This design was run with modified .lib files in place of the original ASAP7 PDK's. Gate delays, capacitances and power were changed (see the excerpt below), so these are not the results of the original ASAP7. The PDK's .lef, .gds and wire RC files are unchanged.

**config.mk**
```make
export PLATFORM = asap7
export DESIGN_NAME = iob_intr_rx_flat
export DESIGN_NICKNAME = d
export VERILOG_FILES = /design/src/rtl/iob_intr_rx_if.sv /design/src/rtl/iob_intr_rx.sv /design/src/flat_wrapper.sv
export SDC_FILE = /design/constraint.sdc
export NUM_CORES = 1
export LEC_CHECK = 0
export BUFFER_PORTS_ARGS = -buffer_cell BUFx2_ASAP7_75t_R
export CORE_ASPECT_RATIO = 0.8
export CORE_UTILIZATION = 45
export CORNER = TC
export DETAILED_ROUTE_END_ITERATION = 8
export HOLD_SLACK_MARGIN = 2.0
export PLACE_DENSITY_LB_ADDON = 0.15
export SLEW_MARGIN = 20
export SYNTH_ARGS = -nofsm -noshare
export SYNTH_HDL_FRONTEND = slang
export SYNTH_SLANG_ARGS = --single-unit
export TC_NLDM_LIB_FILES = /design/modified/asap7sc7p5t_AO_RVT_TT_nldm_211120.lib /design/modified/asap7sc7p5t_INVBUF_RVT_TT_nldm_220122.lib /design/modified/asap7sc7p5t_OA_RVT_TT_nldm_211120.lib /design/modified/asap7sc7p5t_SIMPLE_RVT_TT_nldm_211120.lib /design/modified/asap7sc7p5t_SEQ_RVT_TT_nldm_220123.lib
```
**constraint.sdc**
```tcl
# times in ps, capacitances in fF
create_clock -name clk -period 230 [get_ports clk]
set_input_delay 0 -clock clk [delete_from_list [all_inputs] [get_ports clk]]
set_output_delay 0 -clock clk [all_outputs]
set_load 1 [all_outputs]
```
**src/rtl/iob_intr_rx_if.sv**
```systemverilog
// Bus bundle for iob_intr_rx.
// Carries the inbound NoC flit handshake, the decoded interrupt record
// handshake and the error counter. The slave modport is the receiver block;
// the master modport is the NoC source / record consumer side.
interface iob_intr_rx_if;
  logic        noc_in_val;
  logic        noc_in_rdy;
  logic [63:0] noc_in_data;
  logic        intr_val;
  logic        intr_rdy;
  logic [31:0] intr_tile;
  logic [2:0]  intr_thr;
  logic [5:0]  intr_vec;
  logic [15:0] err_cnt;

  modport slave (
    input  noc_in_val, noc_in_data, intr_rdy,
    output noc_in_rdy, intr_val, intr_tile, intr_thr, intr_vec, err_cnt
  );

  modport master (
    output noc_in_val, noc_in_data, intr_rdy,
    input  noc_in_rdy, intr_val, intr_tile, intr_thr, intr_vec, err_cnt
  );
endinterface

```
**src/rtl/iob_intr_rx.sv**
```systemverilog
// iob_intr_rx: NoC interrupt packet receiver.
// Parses inbound NoC packets (one header flit followed by `length` payload
// flits). Interrupt packets yield one decoded record (tile/thread/vector)
// taken from the first payload flit; records are queued in a small FIFO.
// Every other packet is drained and discarded.
// Optional feature: define IOB_RX_ERR_CNT_EN to build the saturating
// malformed-packet counter; otherwise err_cnt is tied to zero.
module iob_intr_rx #(
  parameter int          NOC_X_TILES = 3,
  parameter logic [7:0]  INTR_TYPE   = 8'd32,
  parameter int          FIFO_DEPTH  = 4
) (
  input  logic           clk,
  input  logic           rst_n,
  iob_intr_rx_if.slave   bus
);

  localparam int AW = (FIFO_DEPTH > 1) ? $clog2(FIFO_DEPTH) : 1;
  localparam int CW = AW + 1;

  typedef enum logic [1:0] {
    IDLE    = 2'd0,
    PAYLOAD = 2'd1,
    DRAIN   = 2'd2
  } state_e;

  typedef struct packed {
    logic [31:0] tile;
    logic [2:0]  thr;
    logic [5:0]  vec;
  } rec_t;

  // Header fields (only meaningful when the flit is a header)
  logic [7:0] hdr_x, hdr_y, hdr_len, hdr_type;
  assign hdr_x    = bus.noc_in_data[49:42];
  assign hdr_y    = bus.noc_in_data[41:34];
  assign hdr_len  = bus.noc_in_data[29:22];
  assign hdr_type = bus.noc_in_data[21:14];

  // Header padding bits and upper payload bits carry nothing for this block.
  logic unused_data;
  assign unused_data = ^{bus.noc_in_data[63:50], bus.noc_in_data[33:30],
                         bus.noc_in_data[13:9]};

  state_e        state_q, state_d;
  logic [7:0]    rem_q, rem_d;
  logic [31:0]   tile_q, tile_d;

  rec_t          mem_q [FIFO_DEPTH];
  logic [AW-1:0] wr_q, rd_q;
  logic [CW-1:0] cnt_q;

  logic          empty, full;
  logic          flit_acc, pop, push;
  rec_t          push_rec, head;

  assign empty = (cnt_q == '0);
  assign full  = (cnt_q == CW'(FIFO_DEPTH));
  assign pop   = bus.intr_val && bus.intr_rdy;

  // Backpressure only when a record must be pushed into a full queue that is
  // not being popped this cycle; a same-cycle pop frees the slot in time.
  assign bus.noc_in_rdy = !((state_q == PAYLOAD) && full && !bus.intr_rdy);
  assign flit_acc       = bus.noc_in_val && bus.noc_in_rdy;

  assign push_rec.tile = tile_q;
  assign push_rec.thr  = bus.noc_in_data[8:6];
  assign push_rec.vec  = bus.noc_in_data[5:0];

  // Packet parser: next state, remaining-flit count, latched source tile
  always_comb begin
    state_d = state_q;
    rem_d   = rem_q;
    tile_d  = tile_q;
    push    = 1'b0;
    case (state_q)
      IDLE: begin
        if (flit_acc) begin
          if ((hdr_type == INTR_TYPE) && (hdr_len != 8'd0)) begin
            state_d = PAYLOAD;
            rem_d   = hdr_len;
            tile_d  = 32'(hdr_y) * 32'(NOC_X_TILES) + 32'(hdr_x);
          end else if (hdr_len != 8'd0) begin
            state_d = DRAIN;
            rem_d   = hdr_len;
          end
        end
      end
      PAYLOAD: begin
        if (flit_acc) begin
          push = 1'b1;
          if (rem_q == 8'd1) begin
            state_d = IDLE;
            rem_d   = 8'd0;
          end else begin
            state_d = DRAIN;
            rem_d   = rem_q - 8'd1;
          end
        end
      end
      DRAIN: begin
        if (flit_acc) begin
          rem_d = rem_q - 8'd1;
          if (rem_q == 8'd1) state_d = IDLE;
        end
      end
      default: begin
        state_d = IDLE;
        rem_d   = 8'd0;
      end
    endcase
  end

  // Parser state register; reset drops any partial packet
  always_ff @(posedge clk) begin
    if (!rst_n) begin
      state_q <= IDLE;
      rem_q   <= 8'd0;
      tile_q  <= 32'd0;
    end else begin
      state_q <= state_d;
      rem_q   <= rem_d;
      tile_q  <= tile_d;
    end
  end

  // Record storage; contents need no reset since outputs are masked when empty
  always_ff @(posedge clk) begin
    if (push) mem_q[wr_q] <= push_rec;
  end

  // Queue pointers and occupancy; simultaneous push/pop leaves count unchanged
  always_ff @(posedge clk) begin
    if (!rst_n) begin
      wr_q  <= '0;
      rd_q  <= '0;
      cnt_q <= '0;
    end else begin
      if (push) wr_q <= (wr_q == AW'(FIFO_DEPTH - 1)) ? '0 : wr_q + 1'b1;
      if (pop)  rd_q <= (rd_q == AW'(FIFO_DEPTH - 1)) ? '0 : rd_q + 1'b1;
      case ({push, pop})
        2'b10:   cnt_q <= cnt_q + 1'b1;
        2'b01:   cnt_q <= cnt_q - 1'b1;
        default: cnt_q <= cnt_q;
      endcase
    end
  end

  assign head          = mem_q[rd_q];
  assign bus.intr_val  = !empty;
  assign bus.intr_tile = empty ? 32'd0 : head.tile;
  assign bus.intr_thr  = empty ? 3'd0  : head.thr;
  assign bus.intr_vec  = empty ? 6'd0  : head.vec;

`ifdef IOB_RX_ERR_CNT_EN
  logic        hdr_err;
  logic [15:0] err_q;

  // A header is an error when it is not an interrupt or carries no payload
  assign hdr_err = flit_acc && (state_q == IDLE) &&
                   ((hdr_type != INTR_TYPE) || (hdr_len == 8'd0));

  // Saturating error counter bumped at header acceptance
  always_ff @(posedge clk) begin
    if (!rst_n)                            err_q <= 16'd0;
    else if (hdr_err && (err_q != 16'hFFFF)) err_q <= err_q + 16'd1;
  end

  assign bus.err_cnt = err_q;
`else
  assign bus.err_cnt = 16'd0;
`endif

endmodule
```
**src/flat_wrapper.sv**
```systemverilog
// flat-port wrapper written by rule: the top's interface ports become plain ports
module iob_intr_rx_flat 
#(
  parameter int          NOC_X_TILES = 3,
  parameter logic [7:0]  INTR_TYPE   = 8'd32,
  parameter int          FIFO_DEPTH  = 4
)
  (clk, rst_n, bus_noc_in_val, bus_noc_in_data, bus_intr_rdy, bus_noc_in_rdy, bus_intr_val, bus_intr_tile, bus_intr_thr, bus_intr_vec, bus_err_cnt);
  iob_intr_rx_if bus_i ();
  input  logic clk;
  input  logic rst_n;
  input wire logic [$bits(bus_i.noc_in_val)-1:0] bus_noc_in_val;
  input wire logic [$bits(bus_i.noc_in_data)-1:0] bus_noc_in_data;
  input wire logic [$bits(bus_i.intr_rdy)-1:0] bus_intr_rdy;
  output wire logic [$bits(bus_i.noc_in_rdy)-1:0] bus_noc_in_rdy;
  output wire logic [$bits(bus_i.intr_val)-1:0] bus_intr_val;
  output wire logic [$bits(bus_i.intr_tile)-1:0] bus_intr_tile;
  output wire logic [$bits(bus_i.intr_thr)-1:0] bus_intr_thr;
  output wire logic [$bits(bus_i.intr_vec)-1:0] bus_intr_vec;
  output wire logic [$bits(bus_i.err_cnt)-1:0] bus_err_cnt;
  assign bus_i.noc_in_val = bus_noc_in_val;
  assign bus_i.noc_in_data = bus_noc_in_data;
  assign bus_i.intr_rdy = bus_intr_rdy;
  assign bus_noc_in_rdy = bus_i.noc_in_rdy;
  assign bus_intr_val = bus_i.intr_val;
  assign bus_intr_tile = bus_i.intr_tile;
  assign bus_intr_thr = bus_i.intr_thr;
  assign bus_intr_vec = bus_i.intr_vec;
  assign bus_err_cnt = bus_i.err_cnt;
  iob_intr_rx #(.NOC_X_TILES(NOC_X_TILES), .INTR_TYPE(INTR_TYPE), .FIFO_DEPTH(FIFO_DEPTH)) u_core (.clk(clk), .rst_n(rst_n), .bus(bus_i));
endmodule
```
**asap7_excerpts/config.mk**
```make
# Excerpt of asap7/config.mk
# The design's config.mk overrides what is set with ?=.
export DONT_USE_CELLS          = *x1p*_ASAP7* *xp*_ASAP7*
export DONT_USE_CELLS          += SDF* ICG*
export MIN_ROUTING_LAYER       ?= M2
export MIN_CLK_ROUTING_LAYER   ?= M4
export MAX_ROUTING_LAYER       ?= M7
```
**asap7_excerpts/tech.lef**
```lef
# Excerpt of asap7/lef/asap7_tech_1x_201209.lef
LAYER M1
  TYPE ROUTING ;
  DIRECTION VERTICAL ;
  PITCH 0.036 ;
  WIDTH 0.018 ;
END M1
LAYER M2
  TYPE ROUTING ;
  DIRECTION HORIZONTAL ;
  WIDTH 0.018 ;
  PITCH 0.045 0.036 ;
END M2
LAYER M3
  TYPE ROUTING ;
  DIRECTION VERTICAL ;
  PITCH 0.036 ;
  WIDTH 0.018 ;
END M3
LAYER M4
  TYPE ROUTING ;
  DIRECTION HORIZONTAL ;
  PITCH 0.048 ;
  WIDTH 0.024 ;
END M4
LAYER M5
  TYPE ROUTING ;
  DIRECTION VERTICAL ;
  PITCH 0.048 ;
  WIDTH 0.024 ;
END M5
LAYER M6
  TYPE ROUTING ;
  DIRECTION HORIZONTAL ;
  PITCH 0.064 ;
  WIDTH 0.032 ;
END M6
LAYER M7
  TYPE ROUTING ;
  DIRECTION VERTICAL ;
  PITCH 0.064 ;
  WIDTH 0.032 ;
  TYPE ROUTING ;
  DIRECTION VERTICAL ;
END M7
# Excerpt of asap7/lef/asap7sc7p5t_28_R_1x_220121a.lef
SITE asap7sc7p5t
  CLASS CORE ;
  SIZE 0.054 BY 0.270 ;
END asap7sc7p5t
```
**asap7_excerpts/setRC.tcl**
```tcl
# Excerpt of asap7/setRC.tcl
# Resistance in kohm and capacitance in fF, per um of wire. Final timing uses extracted values instead.
set_layer_rc -layer M2 -resistance 4.62311E-02 -capacitance 1.84542E-01
set_layer_rc -layer M3 -resistance 3.63251E-02 -capacitance 1.53955E-01
set_layer_rc -layer M4 -resistance 2.03083E-02 -capacitance 1.89434E-01
set_layer_rc -layer M5 -resistance 1.93005E-02 -capacitance 1.71593E-01
set_layer_rc -layer M6 -resistance 1.18619E-02 -capacitance 1.76146E-01
set_layer_rc -layer M7 -resistance 1.25311E-02 -capacitance 1.47030E-01
set_wire_rc -signal -resistance 3.23151E-02 -capacitance 1.73323E-01
set_wire_rc -clock -resistance 5.13971E-02 -capacitance 1.44549E-01
```
**asap7_excerpts/modified/cells.lib**
```liberty
/* modified .lib: these are not the original PDK's values */
/* Excerpt of the modified library that the flow read. Cells: for some kinds of gate, the type with
   the most instances after synthesis of the first run. Some cells of the worst setup path after
   synthesis of the first run are included. Delay tables are given for some arcs of that path, cut
   to the rows and columns near its slews and loads. Where several tables fit an arc's edges, the
   slowest sets its delay; tables that set no delay on this path are left out. The other tables are
   samples, cut to their first index points. All files have the units and conditions of the first.
   Everything else is left out. */
/* /design/modified/asap7sc7p5t_AO_RVT_TT_nldm_211120.lib (modified) */
library (asap7sc7p5t_AO_RVT_TT_nldm_211120) {
  delay_model : table_lookup;
  capacitive_load_unit (1,ff);
  leakage_power_unit : "1pW";
  time_unit : "1ps";
  voltage_unit : "1V";
  nom_voltage : 0.7;
  lu_table_template (delay_template_7x7_x1) {
    variable_1 : input_net_transition;
    variable_2 : total_output_net_capacitance;
  }
  cell (AO21x1_ASAP7_75t_R) {
    area : 0.08748;
    leakage_power () {
      value : 206.266;
    }
    pin (Y) {
      direction : output;
      function : "(A1 * A2) + (B)";
    }
    pin (A1) {
      direction : input;
      capacitance : 0.66167;
    }
    pin (A2) {
      direction : input;
      capacitance : 0.678324;
    }
    pin (B) {
      direction : input;
      capacitance : 0.679177;
    }
  }
  cell (AOI21x1_ASAP7_75t_R) {
    area : 0.11664;
    pin (Y) {
      direction : output;
      function : "(!A1 * !B) + (!A2 * !B)";
      timing () {
        related_pin : "B";
        timing_sense : negative_unate;
        timing_type : combinational;
        when : "(A1 * !A2)";
        cell_rise (delay_template_7x7_x1) {
          index_1 ("5, 10, 20");
          index_2 ("0.36, 0.72");
          values ( \
            "6.33743, 7.39879", \
            "7.41938, 8.46295", \
            "9.41551, 10.714" \
          );
        }
      }
    }
    pin (A1) {
      direction : input;
      capacitance : 1.3239;
    }
    pin (A2) {
      direction : input;
      capacitance : 1.14631;
    }
    pin (B) {
      direction : input;
      capacitance : 1.3499;
    }
  }
}
/* /design/modified/asap7sc7p5t_INVBUF_RVT_TT_nldm_220122.lib (modified) */
library (asap7sc7p5t_INVBUF_RVT_TT_nldm_211120) {
  lu_table_template (delay_template_7x7_x1) {
    variable_1 : input_net_transition;
    variable_2 : total_output_net_capacitance;
  }
  cell (BUFx2_ASAP7_75t_R) {
    area : 0.0729;
    leakage_power () {
      value : 170.532;
    }
    pin (Y) {
      direction : output;
      function : "A";
    }
    pin (A) {
      direction : input;
      capacitance : 0.534279;
    }
  }
  cell (BUFx6f_ASAP7_75t_R) {
    area : 0.1458;
    pin (Y) {
      direction : output;
      function : "A";
      timing () {
        related_pin : "A";
        timing_sense : positive_unate;
        timing_type : combinational;
        cell_rise (delay_template_7x7_x1) {
          index_1 ("5, 10, 20");
          index_2 ("5.76, 11.52");
          values ( \
            "13.175, 16.4494", \
            "14.504, 17.7831", \
            "17.0418, 20.3073" \
          );
        }
      }
    }
    pin (A) {
      direction : input;
      capacitance : 1.20287;
    }
  }
  cell (INVx1_ASAP7_75t_R) {
    area : 0.04374;
    leakage_power () {
      value : 68.5528;
    }
    pin (Y) {
      direction : output;
      function : "!A";
    }
    pin (A) {
      direction : input;
      capacitance : 0.737714;
    }
  }
  cell (INVx3_ASAP7_75t_R) {
    area : 0.0729;
    pin (Y) {
      direction : output;
      function : "!A";
      timing () {
        related_pin : "A";
        timing_sense : negative_unate;
        timing_type : combinational;
        cell_fall (delay_template_7x7_x1) {
          index_1 ("10, 20, 40");
          index_2 ("1.44, 2.88");
          values ( \
            "5.98048, 7.76144", \
            "7.79905, 10.2187", \
            "10.1385, 13.5056" \
          );
        }
      }
    }
    pin (A) {
      direction : input;
      capacitance : 2.10256;
    }
  }
}
/* /design/modified/asap7sc7p5t_OA_RVT_TT_nldm_211120.lib (modified) */
library (asap7sc7p5t_OA_RVT_TT_nldm_211120) {
  lu_table_template (delay_template_7x7_x1) {
    variable_1 : input_net_transition;
    variable_2 : total_output_net_capacitance;
  }
  power_lut_template (power_template_7x7_x1) {
    variable_1 : input_transition_time;
    variable_2 : total_output_net_capacitance;
  }
  cell (OA211x2_ASAP7_75t_R) {
    area : 0.11664;
    leakage_power () {
      value : 153.693;
    }
    pin (Y) {
      direction : output;
      function : "(A1 * B * C) + (A2 * B * C)";
      timing () {
        related_pin : "A1";
        timing_sense : positive_unate;
        timing_type : combinational;
        cell_rise (delay_template_7x7_x1) {
          index_1 ("5, 10, 20");
          index_2 ("1.44, 2.88");
          values ( \
            "18.2344, 21.1364", \
            "19.2111, 22.1166", \
            "21.3564, 24.2514" \
          );
        }
      }
      internal_power () {
        related_pin : "C";
        when : "(!A1 * A2 * B)";
        rise_power (power_template_7x7_x1) {
          index_1 ("5, 10, 20");
          index_2 ("1.44, 2.88");
          values ( \
            "0.122242, 0.126257", \
            "0.120962, 0.125068", \
            "0.12005, 0.123841" \
          );
        }
      }
    }
    pin (A1) {
      direction : input;
      capacitance : 0.497854;
    }
    pin (A2) {
      direction : input;
      capacitance : 0.527246;
    }
    pin (B) {
      direction : input;
      capacitance : 0.401688;
    }
    pin (C) {
      direction : input;
      capacitance : 0.412543;
    }
  }
}
/* /design/modified/asap7sc7p5t_SIMPLE_RVT_TT_nldm_211120.lib (modified) */
library (asap7sc7p5t_SIMPLE_RVT_TT_nldm_211120) {
  lu_table_template (delay_template_7x7_x1) {
    variable_1 : input_net_transition;
    variable_2 : total_output_net_capacitance;
  }
  power_lut_template (power_template_7x7_x1) {
    variable_1 : input_transition_time;
    variable_2 : total_output_net_capacitance;
  }
  cell (AND2x2_ASAP7_75t_R) {
    area : 0.08748;
    leakage_power () {
      value : 308.559;
    }
    pin (Y) {
      direction : output;
      function : "(A * B)";
    }
    pin (A) {
      direction : input;
      capacitance : 0.550992;
    }
    pin (B) {
      direction : input;
      capacitance : 0.600007;
    }
  }
  cell (AND3x1_ASAP7_75t_R) {
    area : 0.08748;
    pin (Y) {
      direction : output;
      function : "(A * B * C)";
      timing () {
        related_pin : "C";
        timing_sense : positive_unate;
        timing_type : combinational;
        cell_fall (delay_template_7x7_x1) {
          index_1 ("5, 10, 20, 40");
          index_2 ("0.72, 1.44");
          values ( \
            "8.9808, 10.5744", \
            "10.0653, 11.6533", \
            "12.0903, 13.6737", \
            "15.3268, 16.9771" \
          );
        }
      }
    }
    pin (A) {
      direction : input;
      capacitance : 0.672321;
    }
    pin (B) {
      direction : input;
      capacitance : 0.630437;
    }
    pin (C) {
      direction : input;
      capacitance : 0.629611;
    }
  }
  cell (FAx1_ASAP7_75t_R) {
    area : 0.20412;
    leakage_power () {
      value : 224.92;
    }
    pin (CON) {
      direction : output;
      function : "(!A * !B) + (!A * !CI) + (!B * !CI)";
      timing () {
        related_pin : "A";
        timing_sense : negative_unate;
        timing_type : combinational;
        cell_rise (delay_template_7x7_x1) {
          index_1 ("5, 10, 20");
          index_2 ("0.72, 1.44, 2.88");
          values ( \
            "12.629, 16.3337, 23.7026", \
            "13.681, 17.421, 24.7809", \
            "15.5633, 19.2987, 26.6878" \
          );
        }
      }
    }
    pin (SN) {
      direction : output;
      function : "(A * B * !CI) + (A * !B * CI) + (!A * B * CI) + (!A * !B * !CI)";
    }
    pin (A) {
      direction : input;
      capacitance : 2.4664;
    }
    pin (B) {
      direction : input;
      capacitance : 2.69556;
    }
    pin (CI) {
      direction : input;
      capacitance : 2.01752;
    }
  }
  cell (NAND2x1_ASAP7_75t_R) {
    area : 0.08748;
    leakage_power () {
      value : 127.73;
    }
    pin (Y) {
      direction : output;
      function : "(!A) + (!B)";
      timing () {
        related_pin : "A";
        timing_sense : negative_unate;
        timing_type : combinational;
        cell_rise (delay_template_7x7_x1) {
          index_1 ("5, 10");
          index_2 ("0.72, 1.44");
          values ( \
            "6.22626, 8.00478", \
            "7.2555, 9.0924" \
          );
        }
      }
      internal_power () {
        related_pin : "B";
        rise_power (power_template_7x7_x1) {
          index_1 ("5, 10, 20");
          index_2 ("0.72, 1.44, 2.88");
          values ( \
            "0.116337, 0.120965, 0.124713", \
            "0.11176, 0.115386, 0.11958", \
            "0.107233, 0.109991, 0.11417" \
          );
        }
      }
    }
    pin (A) {
      direction : input;
      capacitance : 1.0793;
    }
    pin (B) {
      direction : input;
      capacitance : 1.07946;
    }
  }
  cell (NOR2x1_ASAP7_75t_R) {
    area : 0.08748;
    leakage_power () {
      value : 104.22;
    }
    pin (Y) {
      direction : output;
      function : "(!A * !B)";
      timing () {
        related_pin : "A";
        timing_sense : negative_unate;
        timing_type : combinational;
        cell_rise (delay_template_7x7_x1) {
          index_1 ("5, 10, 20");
          index_2 ("0.72, 1.44");
          values ( \
            "8.07165, 10.5117", \
            "9.37932, 11.8386", \
            "11.4555, 14.1921" \
          );
        }
      }
    }
    pin (A) {
      direction : input;
      capacitance : 1.23167;
    }
    pin (B) {
      direction : input;
      capacitance : 1.25113;
    }
  }
  cell (OR2x2_ASAP7_75t_R) {
    area : 0.08748;
    leakage_power () {
      value : 157.695;
    }
    pin (Y) {
      direction : output;
      function : "(A) + (B)";
    }
    pin (A) {
      direction : input;
      capacitance : 0.532053;
    }
    pin (B) {
      direction : input;
      capacitance : 0.546802;
    }
  }
  cell (OR5x1_ASAP7_75t_R) {
    area : 0.11664;
    pin (Y) {
      direction : output;
      function : "(A) + (B) + (C) + (D) + (E)";
      timing () {
        related_pin : "B";
        timing_sense : positive_unate;
        timing_type : combinational;
        cell_fall (delay_template_7x7_x1) {
          index_1 ("5, 10");
          index_2 ("0.72, 1.44");
          values ( \
            "35.0533, 38.9824", \
            "35.9704, 39.9228" \
          );
        }
      }
    }
    pin (A) {
      direction : input;
      capacitance : 0.542494;
    }
    pin (B) {
      direction : input;
      capacitance : 0.49315;
    }
    pin (C) {
      direction : input;
      capacitance : 0.491406;
    }
    pin (D) {
      direction : input;
      capacitance : 0.492068;
    }
    pin (E) {
      direction : input;
      capacitance : 0.531241;
    }
  }
  cell (TIELOx1_ASAP7_75t_R) {
    area : 0.04374;
    leakage_power () {
      value : 2.08604;
    }
    pin (L) {
      direction : output;
      function : "0";
    }
  }
  cell (XNOR2x2_ASAP7_75t_R) {
    area : 0.16038;
    leakage_power () {
      value : 253.095;
    }
    pin (Y) {
      direction : output;
      function : "(A * B) + (!A * !B)";
      timing () {
        related_pin : "A";
        timing_sense : positive_unate;
        timing_type : combinational;
        when : "B";
        cell_rise (delay_template_7x7_x1) {
          index_1 ("5, 10, 20");
          index_2 ("1.44, 2.88, 5.76");
          values ( \
            "13.183, 15.4078, 19.2286", \
            "13.8781, 16.1026, 19.9241", \
            "15.2315, 17.4487, 21.2559" \
          );
        }
      }
    }
    pin (A) {
      direction : input;
      capacitance : 1.2839;
    }
    pin (B) {
      direction : input;
      capacitance : 1.24126;
    }
  }
}
/* /design/modified/asap7sc7p5t_SEQ_RVT_TT_nldm_220123.lib (modified) */
library (asap7sc7p5t_SEQ_RVT_TT_nldm_220123) {
  lu_table_template (delay_template_7x7) {
    variable_1 : input_net_transition;
    variable_2 : total_output_net_capacitance;
  }
  power_lut_template (passive_power_template_7x1) {
    variable_1 : input_transition_time;
  }
  cell (DFFHQNx1_ASAP7_75t_R) {
    area : 0.2916;
    leakage_power () {
      value : 300.955;
    }
    pin (QN) {
      direction : output;
      function : "IQN";
      timing () {
        related_pin : "CLK";
        timing_sense : non_unate;
        timing_type : rising_edge;
        cell_rise (delay_template_7x7) {
          index_1 ("5, 10");
          index_2 ("0.72, 1.44, 2.88");
          values ( \
            "38.4462, 42.442, 48.9498", \
            "39.8613, 43.8616, 50.3708" \
          );
        }
      }
    }
    pin (CLK) {
      direction : input;
      capacitance : 0.574431;
      internal_power () {
        when : "(!D * !QN)";
        fall_power (passive_power_template_7x1) {
          index_1 ("5, 10");
          values ( \
            "0.355779, 0.353651" \
          );
        }
      }
    }
    pin (D) {
      direction : input;
      capacitance : 0.676175;
    }
    ff (IQN,IQNN) {
      clocked_on : "CLK";
      next_state : "!D";
    }
  }
}
```
The following results are with the modified .lib, not the original.
# Yosys cells after proc, flatten, opt, wreduce, memory -nomap -nowiden

Memories as Yosys holds them, arrays and structs flattened. A register that Yosys moved wholly into a read port is not among the register bits.
Index checks and enable logic that the tools add are counted.

Bits in registers: 49
Latch bits: 0
RAM bits: 164
Memory bits (read-only): 0
Input port bits: 68
Output and inout port bits: 59
Logic and storage cells: 70
Memories kept: 1

$add $sub $neg: 6
$mul: 1
Div/mod/pow operators: 0
Order comparisons: 0
Equality and inequality tests: 14
Shifts and indexed selects: 0
Multiplexer cells: 27
Bitwise operators: 0
Reduce and logical (&&, ||, !) cells: 15

Memories:

| memory       | depth | width | read ports | clocked after memory_dff | write ports | line              | RTL |
|---|---|---|---|---|---|---|---|
| u_core.mem_q | 4     | 41    | 1          | 1                        | 1           | iob_intr_rx.sv:49 | `rec_t mem_q [FIFO_DEPTH];` |

Operator list:

| kind                 | number |
|---|---|
| $mux 8               | 6 |
| $mux 32              | 1 |
| $pmux 8 s3           | 1 |
| $mux 2               | 11 |
| $add 10x8->11        | 1 |
| $mul 8x2->10 const B | 1 |
| $eq 2x2->1 const B   | 4 |
| $eq 8x1->1 const B   | 1 |
| $eq 8x6->1 const B   | 1 |
| $ne 2x1->1 const B   | 4 |
| $reduce_bool 8->1    | 1 |
| $sub 8x1->8 const B  | 1 |
| $mux 6               | 1 |
| $pmux 2 s3           | 1 |
| $pmux 3 s2           | 1 |
| $logic_and 1x1->1    | 5 |
| $reduce_and 5->1     | 1 |
| $add 2x1->2 const B  | 2 |
| $eq 2x1->1 const B   | 2 |
| $mux 1               | 4 |
| $reduce_and 4->1     | 1 |
| $add 3x1->3 const B  | 1 |
| $eq 3x3->1 const B   | 1 |
| $logic_not 1->1      | 3 |
| other kinds (7)      | 7 |

# Longest topological paths before layout

Gate-level depths: netlist of the first run.

Word-level depth: 9
Depth in mapped cells: 10

# Least setup slack after synthesis of the first run

No wires, ideal clock.

Path kind: flip-flop to flip-flop
Start: register u_core.state_q[1]
End: memory u_core.mem_q[0][18] (netlist bit)
Library setup time: 16.7 ps
Arrival: 207.6 ps
Data required time: 213.3 ps
Slack: 5.7 ps
Cell stages (with the launch flop): 11
Path through: DFFHQNx1 > BUFx6f > INVx3 > OR5x1 > BUFx6f > AND3x2 > AND3x1 > BUFx6f > BUFx3 > AND2x2 > AOI21x1

Cells in the longest elaborated chain, start to end: 9

Ends and longest elaborated chain:

| element                        | line               | RTL |
|---|---|---|
| start: declaration             | iob_intr_rx.sv:45  | `state_e state_q, state_d;` |
| start signal: assignment       | iob_intr_rx.sv:121 | `state_q <= state_d;` |
| $eq 2x1->1                     | iob_intr_rx.sv:63  | `assign bus.noc_in_rdy = !((state_q == PAYLOAD) && full && !bus.intr_rdy);` |
| $logic_and 1x1->1 (2 in a row) | iob_intr_rx.sv:63  |  |
| $logic_not 1->1                | iob_intr_rx.sv:63  |  |
| net bus_noc_in_rdy             | flat_wrapper.sv:15 | `output wire logic [$bits(bus_i.noc_in_rdy)-1:0] bus_noc_in_rdy;` |
| $logic_and 1x1->1              | iob_intr_rx.sv:64  | `assign flit_acc = bus.noc_in_val && bus.noc_in_rdy;` |
| $mux 1                         | iob_intr_rx.sv:90  | `if (flit_acc) begin` |
| $mux 1                         | iob_intr_rx.sv:76  | `case (state_q)` |
| $mux 1                         | iob_intr_rx.sv:129 | `if (push) mem_q[wr_q] <= push_rec;` |
| $mux 1 (implied by the code)   | iob_intr_rx.sv:129 |  |
| end: declaration               | iob_intr_rx.sv:49  |  |

The timed path passes the listed nets, and every way through them passes these cells.

# Worst setup path in the final report of the first run

Start: register u_core.cnt_q[0]
End: memory u_core.mem_q[2][16] (netlist bit)

Cells in the longest elaborated chain, start to end: 9

Ends and longest elaborated chain:

| element                        | line               | RTL |
|---|---|---|
| start: declaration             | iob_intr_rx.sv:51  | `logic [CW-1:0] cnt_q;` |
| start signal: assignment       | iob_intr_rx.sv:142 | `2'b10: cnt_q <= cnt_q + 1'b1;` |
| start signal: assignment       | iob_intr_rx.sv:143 | `2'b01: cnt_q <= cnt_q - 1'b1;` |
| start signal: assignment       | iob_intr_rx.sv:144 | `default: cnt_q <= cnt_q;` |
| $eq 3x3->1                     | iob_intr_rx.sv:58  | `assign full = (cnt_q == CW'(FIFO_DEPTH));` |
| $logic_and 1x1->1 (2 in a row) | iob_intr_rx.sv:63  |  |
| $logic_not 1->1                | iob_intr_rx.sv:63  |  |
| $logic_and 1x1->1              | iob_intr_rx.sv:64  |  |
| $mux 1                         | iob_intr_rx.sv:90  |  |
| $mux 1                         | iob_intr_rx.sv:76  |  |
| $mux 1                         | iob_intr_rx.sv:129 |  |
| $mux 1 (implied by the code)   | iob_intr_rx.sv:129 |  |

Every way passes these cells.

# The excerpt's cells in the synthesized netlist of the first run

Instances and area:

| library cell     | number | area (um^2) |
|---|---|---|
| DFFHQNx1         | 105    | 30.618 |
| NAND2x1          | 82     | 7.173 |
| BUFx2            | 68     | 4.957 |
| INVx1            | 68     | 2.974 |
| AO21x1           | 52     | 4.549 |
| OA211x2          | 51     | 5.949 |
| AND2x2           | 48     | 4.199 |
| AOI21x1          | 30     | 3.499 |
| NOR2x1           | 21     | 1.837 |
| AND3x1           | 15     | 1.312 |
| XNOR2x2          | 11     | 1.764 |
| FAx1             | 8      | 1.633 |
| OR2x2            | 6      | 0.525 |
| BUFx6f           | 4      | 0.583 |
| OR5x1            | 4      | 0.467 |
| INVx3            | 1      | 0.073 |
| TIELOx1          | 1      | 0.044 |
| other types (17) | 100    | 11.227 |
| total            | 675    | 83.383 |

# Cell delays on the worst setup path before layout of the first run

No wires, ideal clock.

Path kind: flip-flop to flip-flop
Launch clock arrival: 0.0 ps

Arc by arc:

| library cell | pins    | edges      | input transition (ps) | fanout | output load (fF) | cell delay (ps) |
|---|---|---|---|---|---|---|
| DFFHQNx1     | CLK->QN | rise->rise | 0.0                   | 1      | 1.20             | 39.7 |
| BUFx6f       | A->Y    | rise->rise | 18.5                  | 9      | 8.01             | 17.9 |
| INVx3        | A->Y    | rise->fall | 12.4                  | 4      | 2.75             | 8.2 |
| OR5x1        | B->Y    | fall->fall | 8.7                   | 1      | 1.20             | 38.4 |
| BUFx6f       | A->Y    | fall->fall | 17.3                  | 5      | 5.81             | 17.4 |
| AND3x2       | C->Y    | fall->fall | 8.8                   | 7      | 5.52             | 15.8 |
| AND3x1       | C->Y    | fall->fall | 13.1                  | 1      | 1.20             | 11.8 |
| BUFx6f       | A->Y    | fall->fall | 7.1                   | 10     | 11.24            | 17.3 |
| BUFx3        | A->Y    | fall->fall | 13.4                  | 10     | 6.70             | 20.5 |
| AND2x2       | B->Y    | fall->fall | 15.0                  | 1      | 1.35             | 13.2 |
| AOI21x1      | B->Y    | fall->rise | 6.1                   | 1      | 0.68             | 7.5 |

Arrival: 207.6 ps
Data required time: 213.3 ps
Slack: 5.7 ps

The following results are with the modified .lib, not the original.
==> results of run 1 <==
## worst register-to-register path, delay by kind of cell, from the launching register on
family / cells / stage delay [ps]
AND/OR/NAND/NOR: 5 / 104
flip-flops: 1 / 52
AO/OA/AOI/OAI: 1 / 16
buffers and inverters: 2 / 44
## synthesized netlist by cell type (all sizes together)
cell type  instances  share of area [%]
AO211              1               0.28
OAI21              5               0.70
OA211             51                7.1
AO21              52                5.5
NAND3              2               0.38
OR5                4               0.56
AOI21             30                4.2
AND4               4               0.49
OR2                6               0.63
AO221              2               0.35
MAJ                3               0.47
TIELO              1              0.052
AND5               1               0.14
OR4                4               0.49
NAND2             83                8.8
NOR3               3               0.58
XNOR2             11                2.1
NOR2              21                2.2
AND2              48                5.0
OA21              44                5.4
BUF               79                7.4
OR3                6               0.63
AND3              16                1.7
AO22               2               0.31
XOR2               5               0.96
INV               69                3.7
FA                 8                2.0
DFFHQN           105                 37
AO32               9                1.3
## sequential cells by signal (all words and copies together), names as in the netlist, named ones only
name / count
u_core.state_q: 2
u_core.mem_q: 76
u_core.wr_q: 2
u_core.tile_q: 10
u_core.rem_q: 8
u_core.rd_q: 2
u_core.cnt_q: 3
## layer usage
metal / routed length, µm / GRT usage, % / vias to the layer above
M7: 0 / 0 / -
M1: - / - / 2454
M6: 0 / 0 / 0
M3: 759 / 16.6 / 278
M4: 114 / 2.66 / 59
M5: 51 / 1.98 / 0
M2: 674 / 18.2 / 3131
## layout make-up
type	count	share of cell area (%)
clock buffer	11	1.58
clock inverter	5	1.20
inverter	69	3.10
multi-input combinational	421	44.2
sequential	105	31.1
tap	88	2.60
tie	38	1.68
timing repair buffer	179	14.6
## through the flow
step / worst slack (ps) / TNS, ps / cell area [µm²] / hold slack (ps)
after floorplan: 5.66 / 0 / 85.0 / 5.03
after global placement: 2.99 / 0 / 90.0 / 21.3
after detailed placement: -0.953 / -0.953 / 90.0 / 21.6
after CTS: 3.91 / 0 / 98.4 / 2.71
after global routing: 0.219 / 0 / 98.6 / 4.12
final: 5.02 / 0 / 98.6 / 4.19
## path summary, 6_finish.rpt
| path | start | endpoint | slack, ps |
|---|---|---|---|
| max | u_core.cnt_q[0] | u_core.mem_q[2][16] | 5 |
| min | bus_noc_in_data[42] | u_core.tile_q[2] | 4 |
| max reg2reg | u_core.cnt_q[0] | u_core.mem_q[2][16] | 5 |
| min reg2reg | u_core.mem_q[1][12] | u_core.mem_q[1][12] | 43 |
## logic make-up (layout without fill, tap and decap cells)
group	after synthesis	in the layout	synth area share, %
flip-flops	105	105	36.7
XOR/XNOR	16	16	3.08
buffers and inverters	148	264	11.0
AO/OA/AOI/OAI	196	196	25.1
other	1	38	0.0525
AND/OR/NAND/NOR	198	198	21.6
adder cells (fa/ha/maj)	11	11	2.43
## report_power, final
group          switching, mW  internal (mW)
logic                  0.100         0.0944
clock network          0.238          0.124
registers             0.0137          0.343
total                  0.352          0.561
## repair_timing
| action | in CTS | in global routing |
|---|---|---|
| setup endpoints to repair | 16 | 32 |
| gates resized for setup | 2 | 3 |
| endpoints found under the hold margin | 65 | 0 |
| setup buffers | 0 | 2 |
| hold buffers | 76 | 0 |
| pin swaps | 0 | 4 |
==> qor.csv, run 1 <==
metric;value;unit
vias in the first global route;5874;
Cell Pwr Density;9260;nW/µm²
1st-pass router iterations;3;
largest net degree at the start of global routing;77;
final-layout fill cell count;947;
clock tree buffer depth;2;
CTS tree;built;
total number of clock tree sinks;105;
Slew HR;68.6;%
Final Max Tran Viols;0;
Max Cap Viol;0;
hold path depth;5;
Detail Route Antenna Nets;0;
Final Hold Viols;0;
RD Place Congestion;0.531;
Vias;5922;
clk_skew;4.88;ps
setup violators final;0;
FF/Latch Area;30.6;µm²
DIE HEIGHT;14.2;µm
initial core utilization;46.3;%
Core ar.;180;µm²
Post-Synthesis Cells;675;
Static Leak;134;nW
Final Total Pwr;0.913;mW
post-layout min period;225;ps
# H-tree levels;3;
DR DRC count;0;
RSZ-0062 raised after global routing;false;
die area;244;µm²
synthesis warning total;1;
status;finished, final reports clean;
area of the multi-input gates;43.6;µm²
IO Pins;127;
r2r worst-path depth;8;
fraction of final layout cells sized beyond drive strength 1;44.7;%
Rows;44;
Top delay family on crit path;simple AND/OR/NAND/NOR gates;
Slew @ Worst Pin;100;ps
commonest non-fill, non-tap cells in the layout;BUFx2, DFFHQNx1, NAND2x1, INVx1, AO21x1;
Clk Latency, worst-skew pair;54;ps
DIE WIDTH;17.2;µm
crit path max fanout;29;
average cell area after synthesis;0.124;µm²
Layout Cells excl Fill;916;
Worst EP arrival;268;ps
Antenna diodes;0;
CP Capture Type;register;
final core utilization;54.7;%
final-stage net count;899;
GRT Overall Usage;8.16;%
Max Fclk;4440;MHz
period utilisation layout;97.8;%
Layout area overhead;18.3;%
drt first-iter violations;57;
Critical Path Slowest Stage Cell;DFFHQNx1;
sequential share of the synthesized area;36.7;%
CP Cell Sequence;NAND2x1 > OR5x1 > BUFx3 > AND3x2 > AND3x1 > BUFx6f > NAND2x1 > OA21x2;
most used cell, CP;NAND2x1;
# port buffers;65;
Inst Count DP;822;
post-DR vias/cell;6.47;
CP startpoint kind;register;
synthesized area;83.4;µm²
slowest stage delay, CP;52;ps
grt ovf;0;
Peak supply drop;0.00498;V
WP buf/inv;2;
most common cell after layout, fill and taps aside;BUFx2;
Worst EP required;273;ps
WL final;1600;µm
WS Path Type;register to register;
CP Depth;8;
Unique masters post-synth;34;
root buffer cell;BUFx4;
CTS clk-pin slew, worst paths;29;ps
worst hold path type;primary input to register;
global-route wire length before repair;2640;µm
Num CTS Buffers;9;
Avg WL per Cell;1.75;µm
hpwl dp;1100;µm
synthesis-stage register bit count;105;
No activity file was read; power rests on OpenSTA's default activity.
==> run 2, diff against run 1 <==
Settings changed: CORE_UTILIZATION 45 to 51.
The following results are with the modified .lib, not the original.
==> run 2 against run 1 <==
Design area rose by 1.9%. Clock power hardly changed. Maximum frequency down 0.87%. First-iteration DRC count grew 120%. Sequential share of layout area is 0.57 points lower. Largest cell class unchanged. Via count grew 3.8%. Setup slack got worse by 2.0 ps. Critical path type unchanged.
==> qor.csv, run 2 (synthesis results as in run 1) <==
metric;value;unit;change
status;finished, final reports clean;;
initial core utilization;51.6;%;+5.3 points
Static Leak;140;nW;+4.2%
Worst Setup SP;u_core.state_q[1];;
Slew HR;68.6;%;about the same
CP Capture Type;register;;
Vias;6149;;+3.8%
Avg WL per Cell;1.72;µm;-1.4%
slowest stage delay, CP;57;ps;+6 ps
Peak supply drop;0.00477;V;-4.2%
largest net degree at the start of global routing;47;;-39%
Rows;42;;-4.5%
final-stage net count;918;;+2.1%
fraction of final layout cells sized beyond drive strength 1;46.2;%;+1.5 points
Critical Path Slowest Stage Cell;DFFHQNx1;;
Clock Power Share;39.5;%;about the same
DIE HEIGHT;13.4;µm;-5.2%
setup violators final;0;;unchanged
Reg-to-Reg Start;u_core.state_q[1];;
Biggest register;u_core.mem_q;;
Worst EP required;273;ps;about the same
CP startpoint kind;register;;
CTS tree;built;;
Final Total Pwr;0.916;mW;+0.24%
drt first-iter violations;125;;+120%
Top Registers;u_core.mem_q x76, u_core.tile_q x10, u_core.rem_q x8;;
most common cell after layout, fill and taps aside;BUFx2;;
grt ovf;0;;unchanged
Detail Route Antenna Nets;0;;unchanged
r2r worst-path depth;9;;+1
max reg flops;76;;unchanged
Worst EP arrival;270;ps;+2 ps
clk_skew;5.44;ps;+0.569 ps
period utilisation layout;98.7;%;+0.86 points
Clk Latency, worst-skew pair;54;ps;about the same
CP Cell Sequence;INVx3 > OR5x1 > BUFx6f > AND3x4 > AND3x2 > BUFx6f > BUFx3 > NOR2x1 > AO21x1;;
r2r endpoint;u_core.mem_q[0][6];;
switching share of total power;36.5;%;-2.0 points
Num CTS Buffers;9;;unchanged
logic gate share of total power;21.5;%;+0.2 points
min-delay src;bus_noc_in_data[42];;
most used cell, CP;BUFx6f;;
Final Max Tran Viols;0;;unchanged
worst hold path type;primary input to register;;
hpwl dp;1090;µm;-0.73%
post-layout min period;227;ps;+1.97 ps
DR DRC count;0;;unchanged
Core ar.;162;µm²;-10%
Antenna diodes;0;;unchanged
WL final;1600;µm;+0.19%
root buffer cell;BUFx4;;
Layout area overhead;20.5;%;
Min Hold Slack;3.89;ps;-0.296 ps
post-DR vias/cell;6.60;;+2.2%
Slew @ Worst Pin;100;ps;-0.0469 ps
IO Pins;127;;unchanged
DIE WIDTH;16.3;µm;-5.4%
# port buffers;65;;unchanged
internal power;0.581;mW;+3.5%
GRT Overall Usage;9.01;%;+0.85 points
r2r setup slk;3;ps;-2 ps
setup TNS;0;ps;unchanged
commonest non-fill, non-tap cells in the layout;BUFx2, DFFHQNx1, NAND2x1, INVx1, AO21x1;;
# H-tree levels;3;;unchanged
Setup crit end;u_core.mem_q[0][6];;
net load switching power;0.334;mW;-5.0%
1st-pass router iterations;6;;+3
Max Cap Viol;0;;unchanged
crit path max fanout;9;;-69%
CTS clk-pin slew, worst paths;27;ps;-2 ps
RD Place Congestion;0.534;;+0.55%
clock tree buffer depth;2;;unchanged
Seq pwr share;39.0;%;about the same
die area;219;µm²;-10%
WS Path Type;register to register;;
Final Hold Viols;0;;unchanged
vias in the first global route;5945;;+1.2%
Max Fclk;4410;MHz;-0.87%
total number of clock tree sinks;105;;unchanged
global-route wire length before repair;2620;µm;-0.91%
Cell Pwr Density;9110;nW/µm²;-1.6%
[run 2: cell count changes in the layout (fill, tap and decap cells not counted), sizes merged]
cell     before  now
BUF         190  212
CKINVDC       3    2
INV          71   69
[run 2: worst min path at each step]
stage	endpoint	slack, ps	depth (start not counted)
after floorplan	u_core.mem_q[0][0]	5	1
after global placement	u_core.mem_q[0][3]	21	2
after detailed placement	u_core.mem_q[1][3]	21	2
after CTS	u_core.tile_q[2]	2	5
after global routing	u_core.tile_q[2]	2	5
final	u_core.tile_q[2]	4	5
[run 2: per-layer routing]
layer  GRT usage (%)  vias up  wire, µm
M5              2.24        0        52
M6                 0        0         0
M7                 0        -         0
M1                 -     2491         -
M2              19.4     3293       625
M3              18.6      298       780
M4              3.57       67       144
[run 2: critical path, delay by kind of cell, from the launching register on]
kind                   cells  cell delay (ps)
AO/OA/AOI/OAI              1               12
buffers and inverters      4               61
flip-flops                 1               57
AND/OR/NAND/NOR            4               83
[run 2: power by group through the flow]
stage	logic, mW	clock network (mW)	registers [mW]
2_1_floorplan	0.145	0	0.370
3_3_place_gp	0.171	0	0.371
3_5_place_dp	0.174	0	0.372
4_1_cts	0.195	0.366	0.357
5_1_grt	0.208	0.381	0.358
6_report	0.197	0.361	0.357
[run 2: what timing repair did]
item | in CTS | in global routing
pin swaps | 0 | 4
hold buffers | 78 | 0
endpoints found under the hold margin | 65 | 0
setup endpoints to repair | 19 | 46
setup buffers | 0 | 14
gates resized for setup | 1 | 5
cloned | 0 | 1
[run 2: metrics by stage]
| step | setup slack, ps | utilization [%] | instance area (µm²) | std cells |
|---|---|---|---|---|
| finish | 3.05 | 62.2 | 101 | 931 |
| global route | -2.42 | 62.2 | 101 | 931 |
| CTS | 1.23 | 61.0 | 98.6 | 916 |
| detailed placement | 1.51 | 55.8 | 90.3 | 822 |
| global placement | 4.80 | 55.8 | 90.3 | 822 |
| floorplan | 5.66 | - | 85.0 | 712 |
[run 2: cell type report]
type	instances	area (µm²)
multi-input combinational	421	43.8
sequential	105	30.6
clock inverter	2	0.671
timing repair buffer	198	16.2
tap	84	2.45
fill	897	61.2
clock buffer	14	2.00
tie	38	1.66
inverter	69	3.06
